[config.mk]
export PLATFORM = ihp-sg13g2
export DESIGN_NAME = sig_capture_unit
export DESIGN_NICKNAME = d
export VERILOG_FILES = /design/src/rtl/pcore_if_pkg.sv /design/src/rtl/sig_capture_unit_fifo.sv /design/src/rtl/sig_capture_unit.sv
export SDC_FILE = /design/constraint.sdc
export NUM_CORES = 1
export LEC_CHECK = 0
export BUFFER_PORTS_ARGS = -buffer_cell sg13g2_buf_4
export CORE_MARGIN = 20
export CORE_UTILIZATION = 60
export CTS_BUF_LIST = sg13g2_buf_8
export DETAILED_ROUTE_END_ITERATION = 6
export GPL_TIMING_DRIVEN = 0
export PLACE_DENSITY_LB_ADDON = 0.15
export SYNTH_ARGS = -nofsm -noshare
export SYNTH_HDL_FRONTEND = slang
export SYNTH_HIERARCHICAL = 1
export SYNTH_SLANG_ARGS = --single-unit
[constraint.sdc]
create_clock -name clk -period 6.3 [get_ports clk]
set_input_delay 0.315 -clock clk [delete_from_list [all_inputs] [get_ports clk]]
set_output_delay 0.315 -clock clk [all_outputs]
set_load 0.02 [all_outputs]
[src/rtl/pcore_if_pkg.sv]
// -----------------------------------------------------------------------------
// pcore_if_pkg
// Shared pcore interface definitions: default magic addresses used by the
// test harness and the signature capture state type, plus the saturating
// counter helper used by the capture block.
// -----------------------------------------------------------------------------
package pcore_if_pkg;

  // Word addresses the core writes to emit signature data / request end of test.
  localparam logic [31:0] DEFAULT_SIG_ADDR  = 32'h8E00_0000;
  localparam logic [31:0] DEFAULT_HALT_ADDR = 32'h8F00_0000;

  localparam logic [15:0] SIG_COUNT_MAX = 16'hFFFF;

  typedef enum logic [1:0] {
    ST_RUN    = 2'd0,  // capturing signature writes
    ST_DRAIN  = 2'd1,  // halt requested, waiting for the buffer to empty
    ST_HALTED = 2'd2   // test complete, everything discarded until reset
  } cap_state_e;

  // Increment that sticks at the maximum instead of wrapping.
  function automatic logic [15:0] sat_inc16(input logic [15:0] value);
    return (value == SIG_COUNT_MAX) ? value : value + 16'd1;
  endfunction

endpackage

[src/rtl/sig_capture_unit_fifo.sv]
// -----------------------------------------------------------------------------
// sig_fifo
// Signature word buffer. Pointers carry one extra wrap bit so that full and
// empty are told apart without a separate occupancy counter. The head word is
// read straight from the storage registers, so it appears the cycle after a
// push into an empty buffer.
//
// Ports
//   clk, rst        clock, asynchronous active-high reset
//   push_i, data_i  write a word (ignored when full)
//   pop_i           remove the head word (ignored when empty)
//   data_o          head word
//   full_o, empty_o occupancy flags
//   count_o         current occupancy, 0..DEPTH
// -----------------------------------------------------------------------------
module sig_fifo #(
  parameter int WIDTH = 32,
  parameter int DEPTH = 8,                // power of two, at least 2
  localparam int AW   = $clog2(DEPTH)
) (
  input  logic             clk,
  input  logic             rst,
  input  logic             push_i,
  input  logic [WIDTH-1:0] data_i,
  input  logic             pop_i,
  output logic [WIDTH-1:0] data_o,
  output logic             full_o,
  output logic             empty_o,
  output logic [AW:0]      count_o
);

  logic [AW:0]      wr_ptr_q, wr_ptr_d;
  logic [AW:0]      rd_ptr_q, rd_ptr_d;
  logic [WIDTH-1:0] mem_q [DEPTH];
  logic [WIDTH-1:0] mem_d [DEPTH];
  logic             do_push;
  logic             do_pop;

  // Same index bits with opposite wrap bits means the writer is a full lap ahead.
  assign empty_o = (wr_ptr_q == rd_ptr_q);
  assign full_o  = (wr_ptr_q == {~rd_ptr_q[AW], rd_ptr_q[AW-1:0]});
  assign count_o = wr_ptr_q - rd_ptr_q;
  assign data_o  = mem_q[rd_ptr_q[AW-1:0]];

  assign do_push = push_i & ~full_o;
  assign do_pop  = pop_i & ~empty_o;

  always_comb begin
    // NOTE: every combinational output gets a default before any condition,
    // so no path leaves a value unassigned and no latch is inferred.
    mem_d    = mem_q;
    wr_ptr_d = wr_ptr_q;
    rd_ptr_d = rd_ptr_q;
    if (do_push) begin
      mem_d[wr_ptr_q[AW-1:0]] = data_i;
      wr_ptr_d                = wr_ptr_q + 1'b1;
    end
    if (do_pop) begin
      rd_ptr_d = rd_ptr_q + 1'b1;
    end
  end

  // NOTE: the storage is reset along with the pointers so the head word reads
  // as zero out of reset; that is only affordable because the buffer is tiny.
  always_ff @(posedge clk or posedge rst) begin
    if (rst) begin
      wr_ptr_q <= '0;
      rd_ptr_q <= '0;
      for (int i = 0; i < DEPTH; i++) begin
        mem_q[i] <= '0;
      end
    end else begin
      // NOTE: non-blocking assignments so every flop samples pre-edge values.
      wr_ptr_q <= wr_ptr_d;
      rd_ptr_q <= rd_ptr_d;
      mem_q    <= mem_d;
    end
  end

endmodule

[src/rtl/sig_capture_unit.sv]
// -----------------------------------------------------------------------------
// sig_capture_unit
// Snoops the core data bus for writes to two magic addresses. Writes to
// SIG_ADDR are buffered as signature words for a downstream consumer; a write
// to HALT_ADDR ends the test once every buffered word has been drained.
//
// Ports
//   clk, rst       clock, asynchronous active-high reset
//   req_valid_i    bus request valid
//   req_we_i       request is a write
//   req_addr_i     request byte address
//   req_wdata_i    write data
//   req_ready_o    request accepted this cycle (only ever low for a signature
//                  write that cannot be buffered)
//   sig_valid_o    signature word available
//   sig_data_o     head signature word
//   sig_ready_i    consumer takes the head word
//   halt_o         test complete and buffer drained, held until reset
//   sig_count_o    signature words accepted since reset, saturating
// -----------------------------------------------------------------------------
module sig_capture_unit
  import pcore_if_pkg::*;
#(
  parameter logic [31:0] SIG_ADDR   = DEFAULT_SIG_ADDR,
  parameter logic [31:0] HALT_ADDR  = DEFAULT_HALT_ADDR,
  parameter int          FIFO_DEPTH = 8
) (
  input  logic        clk,
  input  logic        rst,
  input  logic        req_valid_i,
  input  logic        req_we_i,
  input  logic [31:0] req_addr_i,
  input  logic [31:0] req_wdata_i,
  output logic        req_ready_o,
  output logic        sig_valid_o,
  output logic [31:0] sig_data_o,
  input  logic        sig_ready_i,
  output logic        halt_o,
  output logic [15:0] sig_count_o
);

  localparam int AW = $clog2(FIFO_DEPTH);

  cap_state_e  state_q, state_d;
  logic [15:0] count_q, count_d;

  logic        sig_hit;
  logic        halt_hit;
  logic        push;
  logic        pop;
  logic        fifo_full;
  logic        fifo_empty;
  logic [AW:0] fifo_count;

  assign sig_hit  = req_valid_i & req_we_i & (req_addr_i == SIG_ADDR);
  assign halt_hit = req_valid_i & req_we_i & (req_addr_i == HALT_ADDR);

  assign sig_valid_o = ~fifo_empty;
  assign pop         = sig_valid_o & sig_ready_i;
  assign halt_o      = (state_q == ST_HALTED);
  assign sig_count_o = count_q;

  always_comb begin
    state_d     = state_q;
    push        = 1'b0;
    req_ready_o = 1'b1;
    unique case (state_q)
      ST_RUN: begin
        if (sig_hit) begin
          // A full buffer stalls the writer; a pop this cycle does not free
          // the slot until the next one.
          req_ready_o = ~fifo_full;
          push        = ~fifo_full;
        end else if (halt_hit) begin
          // Skip DRAIN when nothing will be left after this edge.
          if (fifo_empty || (fifo_count == (AW+1)'(1) && pop)) begin
            state_d = ST_HALTED;
          end else begin
            state_d = ST_DRAIN;
          end
        end
      end
      ST_DRAIN: begin
        if (sig_hit) begin
          req_ready_o = 1'b0;
        end
        if (fifo_empty) begin
          state_d = ST_HALTED;
        end
      end
      ST_HALTED: begin
        // Everything accepted and dropped.
      end
      default: begin
        state_d = ST_RUN;
      end
    endcase
  end

  always_comb begin
    count_d = count_q;
    if (push) begin
      count_d = sat_inc16(count_q);
    end
  end

  always_ff @(posedge clk or posedge rst) begin
    if (rst) begin
      state_q <= ST_RUN;
      count_q <= '0;
    end else begin
      state_q <= state_d;
      count_q <= count_d;
    end
  end

  sig_fifo #(
    .WIDTH (32),
    .DEPTH (FIFO_DEPTH)
  ) u_sig_fifo (
    .clk     (clk),
    .rst     (rst),
    .push_i  (push),
    .data_i  (req_wdata_i),
    .pop_i   (pop),
    .data_o  (sig_data_o),
    .full_o  (fifo_full),
    .empty_o (fifo_empty),
    .count_o (fifo_count)
  );

endmodule

==> results.cfg, run 1 <==
[outcome]
status = complete, no violations

[worst_setup_path]
r2r-end = u_sig_fifo/mem_q[127]
crit_slowest_cell = nor4_2
rrSetupSlack_ns = 3.28
max_stage_delay_ns = 0.40
worstPathCellList = buf_4, buf_1, xnor2_1, nand4_1, buf_8, inv_8, nor2_1, nand3_1, nor3_1, and2_2, buf_1, nand2_1, nor4_2, buf_8, buf_1, mux2_1
reg2regPathDepth = 16
crit_arrival_ns = 3.18
crit_top_cell = buf_1
required_ns = 6.46
path_class = reg -> reg
crit_path_end_kind = flop
timing.rr.start = u_sig_fifo/wr_ptr_q[2]
start_kind = flop
crit_family = simple AND/OR/NAND/NOR gates
cp_num_buf_inv = 7
cp_max_fo = 8

[clocking]
cts_tree = done
cts_hold_buf = 0
cts_resized = 0
clk_latency_ns = 0.29
cts_setup_buffers = 0
cts-buffers-inserted = 45
h-tree-depth = 3
root_buffer = buf_8
cts.sinks = 282
cts.reportedPaths.clkPinSlew_ns = 0.03
clk_path_buf_depth = 3

[drt]
drtPass1Iterations = 4
drcViolationCount = 0
detail_route.wl_per_cell_um = 38.4
ant_nets = 0
wl_mm = 43.4
avgViaCountPerCell = 7.04
vias = 7957
drt_iter0_drc = 397

[placement]
io_buffers = 87
gp_congestion = 0.546
dp_hpwl_mm = 32.4
place_area_mm2 = 0.0263

[timing]
finalClockSkew_ns = 0.00950
post-route-min-period_ns = 3.02
final_hold_viol_count = 0
slew_headroom = 0.804
rsz0062_at_grt = no
post-route-period-util = 0.479
worst_slew_pin_slew_ns = 0.492
whs_ns = 0.214
drv_fanout = 0
fmax_mhz = 331
setup_viol = 0
drv_slew = 0

[cells_and_area]
nets = 1196
layout_commonest_cell = mux2_1
stdcell_area_mm2 = 0.0274
final_core_util = 0.695
diodes = 0
final_cell_mix = 292 x mux2_1, 282 x dfrbpq_1, 145 x buf_1, 109 x buf_4, 64 x mux4_1
fillCellCount = 1570
regArea_mm2 = 0.0138
multi_input_area_mm2 = 0.00934
syn2layout_area_growth_pct = 12.9
drive_gt1_frac = 0.165

[floorplanning]
nWellTaps = 0
die-width_um = 241
initial_core_util = 0.616
die_height_um = 241
dieArea_mm2 = 0.0582
coreArea_mm2 = 0.0394
num_rows = 52
ios = 120

[synth]
seq_area_frac_synth = 0.568
syn_nets = 967
synth.avg_cell_area_um2 = 27.1
synthesis.area_mm2 = 0.0243
yosysWarnings = 4
ys_ff_latch = 282
syn_inst = 898
synth-main-ff-cell = dfrbpq_1
synth_cell_types = 30

[hold_path]
min_path_cells = 3
hp-class = in -> reg
holdPathEnd = state_q[0]
min_from = req_addr_i[24]

[global_route]
grt_pass1_vias = 8855
antenna_found_initial = 0
grtUsageTotal = 0.0979
grt_max_degree = 9
grt_overflow = 0
grt_pass1_wl_mm = 65.9

[run]
cap_violations = 0

[power]
p_total_mw = 4.37
power_leakage_nw = 969
ir_worst_vdd_mv = 2.77
powerDensity_mw_per_mm2 = 159
[tightest hold or removal path: stages]
cell and delay, ns:
buf_4 0.06, nand4_1 0.04, a21oi_1 0.05
[cell usage after synthesis, types with 2 or more instances]
cell | n | area, um^2
buf_4 | 22 | 319
nor3_1 | 5 | 45.4
nand2b_1 | 5 | 45.4
or4_1 | 3 | 43.5
nor2b_1 | 3 | 27.2
xor2_1 | 4 | 58.1
buf_8 | 11 | 259
buf_2 | 9 | 81.6
inv_1 | 19 | 103
nand4_1 | 22 | 240
and4_1 | 5 | 72.6
a221oi_1 | 2 | 29.0
xnor2_1 | 19 | 276
buf_1 | 50 | 363
nor4_1 | 5 | 54.4
dfrbpq_1 | 282 | 13800
and2_1 | 9 | 81.6
a21oi_1 | 5 | 45.4
nor2_1 | 9 | 65.3
nand3_1 | 19 | 172
o21ai_1 | 9 | 81.6
nand2_1 | 15 | 109
mux4_1 | 64 | 2440
mux2_1 | 292 | 5300
nor4_2 | 5 | 109
[final cells by class]
class                      instances  area share
multi-input combinational        504       0.341
buffer                            92      0.0373
clock inverter                     1    0.000662
inverter                          20     0.00443
sequential                       282       0.504
timing repair buffer             182      0.0712
clock buffer                      49      0.0421
[sequential cells by signal, summed over array words and instances (netlist names)]
name,cells
u_sig_fifo/mem_q,256
sig_count_o,16
u_sig_fifo/rd_ptr_q,4
u_sig_fifo/wr_ptr_q,4
state_q,2
[how the worst max path moves through the flow]
stage	start	to	slack (ns)	cells after the start
2_1_floorplan	rst	u_sig_fifo/mem_q[0]	1.32	1
3_3_place_gp	rst	u_sig_fifo/mem_q[112]	-0.48	2
3_5_place_dp	u_sig_fifo/wr_ptr_q[2]	u_sig_fifo/mem_q[122]	3.25	16
4_1_cts	u_sig_fifo/wr_ptr_q[2]	u_sig_fifo/mem_q[122]	3.22	16
5_1_grt	u_sig_fifo/wr_ptr_q[2]	u_sig_fifo/mem_q[119]	2.97	16
6_report	u_sig_fifo/wr_ptr_q[2]	u_sig_fifo/mem_q[127]	3.28	16
[per-layer routing]
metal / wire, um / track usage / share of wire
Metal2: 22600 / 0.235 / 0.52
Metal5: 3 / 0 / 0.000069
Metal3: 20200 / 0.163 / 0.47
Metal4: 624 / 0.00172 / 0.014
[power breakdown]
group          switching, mW  total (mW)  internal [mW]
logic                  0.350       0.910          0.560
registers            0.00437        2.44           2.44
clock network          0.445        1.02          0.576
[stage by stage]
step | setup TNS [ns] | instances | setup WS [ns]
3_3_place_gp | -102.56 | 985 | -0.481
3_5_place_dp | 0 | 1080 | 3.25
4_1_cts | 0 | 1130 | 3.22
6_report | 0 | 1130 | 3.28
5_1_grt | 0 | 1130 | 2.97
2_1_floorplan | 0 | 898 | 1.32
[logic make-up after synthesis]
kind of cell / after synthesis / share of synthesized area
compound gates: 17 / 0.00687
xor+xnor: 23 / 0.0137
buf+inv: 112 / 0.0471
flops: 282 / 0.568
mux: 356 / 0.318
simple gates: 108 / 0.0455
Note: power is estimated with default switching activity, not from simulation.
==> inputs of run 2 (changes only) <==
--- a/config.mk
+++ b/config.mk
@@ -5,9 +5,10 @@
 export SDC_FILE = /design/constraint.sdc
 export NUM_CORES = 1
 export LEC_CHECK = 0
+export ABC_AREA = 1
 export BUFFER_PORTS_ARGS = -buffer_cell sg13g2_buf_4
 export CORE_MARGIN = 20
-export CORE_UTILIZATION = 60
+export CORE_UTILIZATION = 55
 export CTS_BUF_LIST = sg13g2_buf_8
 export DETAILED_ROUTE_END_ITERATION = 6
 export GPL_TIMING_DRIVEN = 0
==> constraint.sdc (replaced) <==
create_clock -name clk -period 2.63 [get_ports clk]
set_input_delay 0.1315 -clock clk [delete_from_list [all_inputs] [get_ports clk]]
set_output_delay 0.1315 -clock clk [all_outputs]
set_load 0.02 [all_outputs]
==> results.cfg, run 2 <==
[outcome]
status = complete, no violations

[worst_setup_path]
r2r-end = u_sig_fifo/mem_q[11]
startpoint = u_sig_fifo/rd_ptr_q[1]
max_stage_delay_ns = 0.25
crit_family = buffers and inverters
crit_cells = 10
path_class = reg -> out
crit_arrival_ns = 2.32
rrSetupSlack_ns = 0.22
reg2regPathDepth = 16
worstPathCellList = inv_1, buf_1, buf_2, buf_2, buf_1, buf_2, buf_2, nand3_1, a21oi_1, buf_4
required_ns = 2.50
crit_path_end_kind = primary output
crit_slowest_cell = buf_1
crit_top_cell = buf_2
cp-endpoint = sig_data_o[6]
timing.rr.start = u_sig_fifo/rd_ptr_q[1]
start_kind = flop
cp_num_buf_inv = 8
cp_max_fo = 8

[floorplanning]
dieArea_mm2 = 0.0670
coreArea_mm2 = 0.0471
nWellTaps = 0
ios = 120
die_height_um = 259
num_rows = 57
die-width_um = 259
initial_core_util = 0.560

[drt]
drt_iter0_drc = 1183
ant_nets = 0
vias = 14000
drcViolationCount = 0
drtPass1Iterations = 5
wl_mm = 74.3
avgViaCountPerCell = 6.95
detail_route.wl_per_cell_um = 36.9

[cells_and_area]
nets = 2078
final_cell_mix = 532 x nand2_1, 282 x dfrbpq_1, 279 x nand3_1, 257 x buf_1, 114 x buf_4
drive_gt1_frac = 0.112
stdcell_area_mm2 = 0.0300
diodes = 0
layout_commonest_cell = nand2_1
regMostFlops = u_sig_fifo/mem_q
syn2layout_area_growth_pct = 13.9
final_core_util = 0.638
largest_reg_flops = 256

[synth]
synth.largest_area_cell = dfrbpq_1
synth_area_leaders = dfrbpq_1 52%, nand2_1 15%, nand3_1 9.6%
syn_nets = 1776
ys_ff_latch = 282
yosysTopAreaCellShare = 0.524
synth_most_common_cell = nand2_1
synth-main-ff-cell = dfrbpq_1
synthesis.area_mm2 = 0.0263
seq_area_frac_synth = 0.524
syn_inst = 1707
synth.avg_cell_area_um2 = 15.4
yosysWarnings = 4
synthTopCellsByCount = 532 x nand2_1, 282 x dfrbpq_1, 279 x nand3_1
synth_cell_types = 30

[timing]
fmax_mhz = 408
post-route-period-util = 0.932
final_hold_viol_count = 0
setup_slack_ns = 0.178
setup_viol = 0
post-route-min-period_ns = 2.45
drv_slew = 0
drv_fanout = 0
tns_ns = 0
rsz0062_at_grt = no
slew_headroom = 0.835
finalClockSkew_ns = 0.0121
worst_slew_pin_slew_ns = 0.414
whs_ns = 0.117

[clocking]
cts.reportedPaths.clkPinSlew_ns = 0.03
h-tree-depth = 3
cts-buffers-inserted = 45
cts.sinks = 282
clk_path_buf_depth = 3
root_buffer = buf_8
cts_tree = done
clk_latency_ns = 0.29

[placement]
io_buffers = 87
dp_slack_ns = -0.0604
dp_hpwl_mm = 56.9
gp_congestion = 0.481
place_area_mm2 = 0.0288

[global_route]
grt_max_degree = 9
antenna_found_initial = 0
grt_overflow = 0
grt_pass1_vias = 13700
grtUsageTotal = 0.145
grt_pass1_wl_mm = 108

[power]
ir_worst_vdd_mv = 16.2
power_leakage_nw = 1210
powerDensity_mw_per_mm2 = 376

[hold_path]
hp-class = in -> async

[run]
cap_violations = 0
run 2: cell count changes after synthesis, sizes merged, moves of 36 or more:
cell / before / now
mux2: 292 / 18
mux4: 64 / 0
a22oi: 1 / 37
nand3: 19 / 279
a221oi: 2 / 47
buf: 92 / 165
o21ai: 9 / 62
inv: 20 / 89
nand2b: 5 / 57
nand2: 15 / 536
run 2: area by class of cell:
type,count,area [um^2]
fill,2479,17000
sequential,282,13800
multi-input combinational,1171,10300
timing repair buffer,255,2490
buffer,165,1720
clock buffer,49,1160
inverter,89,490
clock inverter,2,16.3
run 2: timing repair:
item                       4_1_cts  5_1_grt
setup buffers                    0        1
resized for setup                2        3
hold buffers                     0        0
pin swaps                        0        1
setup endpoints to repair       23      111
run 2: how the worst min path moves through the flow:
stage	endpoint	depth (start not counted)	slack (ns)	from
floorplan	u_sig_fifo/mem_q[17]	2	0.27	u_sig_fifo/mem_q[17]
global placement	u_sig_fifo/mem_q[19]	2	0.28	u_sig_fifo/mem_q[19]
detailed placement	u_sig_fifo/mem_q[88]	2	0.28	u_sig_fifo/mem_q[88]
CTS	sig_count_o[7]	2	0.10	rst
global route	sig_count_o[7]	2	0.09	rst
finish	sig_count_o[8]	2	0.12	rst
run 2: kinds of logic after synthesis:
family,synth area share
compound gates,0.0786
simple gates,0.290
buf+inv,0.0838
flops,0.524
mux,0.0124
xor+xnor,0.0110
run 2: routing by layer:
metal | up-vias | track usage | routed length (um) | part of all wire
Metal1 | 6490 | - | - | -
Metal2 | 6673 | 0.335 | 32800 | 0.44
Metal5 | - | 0.00224 | 719 | 0.0097
Metal4 | 60 | 0.00951 | 6090 | 0.082
Metal3 | 774 | 0.242 | 34700 | 0.47
run 2: worst reg2reg max path: cells and delay by family (launching register included):
family	cells	stage delay, ns
compound gates	1	0.06
flops	1	0.25
buf+inv	8	1.08
simple gates	6	0.64
xor+xnor	1	0.25
run 2: stage by stage:
stage          instances  power [mW]
6_report            2013        11.3
5_1_grt             2013        11.6
4_1_cts             2012        11.2
3_5_place_dp        1961        8.76
3_3_place_gp        1794        8.54
2_1_floorplan       1707        7.24
run 2: where the power goes:
part           switching (mW)  internal (mW)  total [mW]
registers              0.0141           5.83        5.84
clock network            1.14           1.38        2.52
logic                    2.03          0.871        2.90
total                    3.19           8.08        11.3
==> inputs of run 3 (changes only) <==
--- a/config.mk
+++ b/config.mk
@@ -6,13 +6,13 @@
 export NUM_CORES = 1
 export LEC_CHECK = 0
 export ABC_AREA = 1
-export BUFFER_PORTS_ARGS = -buffer_cell sg13g2_buf_4
+export BUFFER_PORTS_ARGS = -buffer_cell sg13g2_buf_1
 export CORE_MARGIN = 20
 export CORE_UTILIZATION = 55
 export CTS_BUF_LIST = sg13g2_buf_8
 export DETAILED_ROUTE_END_ITERATION = 6
 export GPL_TIMING_DRIVEN = 0
-export PLACE_DENSITY_LB_ADDON = 0.15
+export PLACE_DENSITY = 0.8
 export SYNTH_ARGS = -nofsm -noshare
 export SYNTH_HDL_FRONTEND = slang
 export SYNTH_HIERARCHICAL = 1
==> results.cfg, run 3 (synthesis results as in run 2) <==
[outcome]
status = complete, no violations

[cells_and_area]
layout_commonest_cell = nand2_1
fillCellCount = 2396
regMostFlops = u_sig_fifo/mem_q
drive_gt1_frac = 0.0691
diodes = 0
multi_input_area_mm2 = 0.0103
final_cells = 2011
largest_reg_flops = 256
syn2layout_area_growth_pct = 11.5
regArea_mm2 = 0.0138
stdcell_area_mm2 = 0.0294
final_cell_mix = 532 x nand2_1, 343 x buf_1, 282 x dfrbpq_1, 279 x nand3_1, 86 x inv_1
nets = 2077

[clocking]
cts_tree = done
cts.reportedPaths.clkPinSlew_ns = 0.03
cts-buffers-inserted = 45
root_buffer = buf_8
clk_latency_ns = 0.30
cts.sinks = 282
cts_hold_buf = 0
clk_path_buf_depth = 3
h-tree-depth = 3

[drt]
ant_nets = 0
avgViaCountPerCell = 7.02
drt_iter0_drc = 1264
vias = 14100
drtPass1Iterations = 5
wl_mm = 73.1
drcViolationCount = 0
detail_route.wl_per_cell_um = 36.4
top_layer = Metal5
metal3WireLength_mm = 33.6
wl_metal2_mm = 30.5
wl_metal4_mm = 8.47

[global_route]
grt_overflow = 0
grt_max_degree = 9
grt_pass1_vias = 13600
grt_pass1_wl_mm = 106
grtUsageTotal = 0.142
antenna_found_initial = 0

[floorplanning]
initial_core_util = 0.560
num_rows = 57
coreArea_mm2 = 0.0471
nWellTaps = 0
die_height_um = 259
dieArea_mm2 = 0.0670
die-width_um = 259
ios = 120

[placement]
dp_slack_ns = -0.0875
placedCellCount = 1960
place_area_mm2 = 0.0282
io_buffers = 87
dp_hpwl_mm = 56.2
gp_congestion = 0.497

[timing]
drv_slew = 0
final_hold_viol_count = 0
finalClockSkew_ns = 0.0133
whs_ns = 0.123
worst_slew_pin_slew_ns = 0.394
setup_slack_ns = 0.175
tns_ns = 0
post-route-min-period_ns = 2.46
drv_fanout = 0
setup_viol = 0
post-route-period-util = 0.934
rsz0062_at_grt = no
slew_headroom = 0.843
fmax_mhz = 407

[power]
power_leakage_nw = 1260
ir_worst_vdd_mv = 6.61
powerDensity_mw_per_mm2 = 376

[hold_path]
min_path_cells = 3
hp-class = in -> reg

[worst_setup_path]
crit_arrival_ns = 2.32
path_class = reg -> out
required_ns = 2.50
max_stage_delay_ns = 0.28
start_kind = flop
crit_top_cell = buf_2
reg2regPathDepth = 16
crit_slowest_cell = buf_2
rrSetupSlack_ns = 0.20
crit_path_end_kind = primary output
cp_max_fo = 8
worstPathCellList = inv_1, buf_1, buf_2, buf_2, buf_2, buf_1, buf_2, nand3_1, a21oi_1, buf_1

[run]
cap_violations = 0
==> run 3: changes by cell type in the layout (fill, tap and decap cells not counted), sizes merged <==
cell / change
buf: -1
inv: -1
==> run 3: report_power, final <==
part           internal (mW)  switching (mW)
Sequential              5.83          0.0145
Combinational          0.675            2.02
Clock                   1.38            1.14
==> run 3: area by class of cell <==
class	count	share of cell area
flip-flops and latches	282	0.470
multi-input cells	1171	0.351
repair buffers	254	0.0631
plain buffers	165	0.0586
clock buffers	49	0.0393
inverters	89	0.0167
clock inverters	1	0.000618
==> run 3: path summary, 6_finish.rpt <==
path | from | end
worst max-delay path | u_sig_fifo/rd_ptr_q[1] | sig_data_o[6]
worst min-delay path | req_wdata_i[13] | u_sig_fifo/mem_q[205]
worst max register to register | u_sig_fifo/rd_ptr_q[1] | u_sig_fifo/mem_q[18]
worst min register to register | u_sig_fifo/wr_ptr_q[3] | u_sig_fifo/wr_ptr_q[3]
max in group asynchronous | rst | u_sig_fifo/mem_q[149]
min in group asynchronous | rst | sig_count_o[15]
==> run 3: repair_timing <==
| item | 4_1_cts | 5_1_grt |
|---|---|---|
| gates resized for setup | 3 | 2 |
| setup buffers | 1 | 0 |
| endpoints found under the setup margin | 33 | 7 |
| pin swaps | 1 | 0 |
==> run 3: through the flow <==
stage                     power [mW]  utilization
after global routing            11.3        0.624
after CTS                       11.0        0.624
after detailed placement        8.52        0.599
after floorplan                 7.24            -
after global placement          8.29        0.573
final                           11.1        0.624
==> run 3: routing by layer <==
layer   track usage  vias up
Metal3        0.231     1009
Metal4       0.0215       40
Metal2        0.322     6572
Metal1            -     6503
Metal5      0.00177        -
==> run 3: worst max-delay path: cells and delay by family (launching register included) <==
family                 cells  cell delay [ns]
DFF                        1             0.23
and+or+nand+nor            1             0.18
buffers and inverters      8             1.47
AOI/OAI and AO/OA          1             0.14
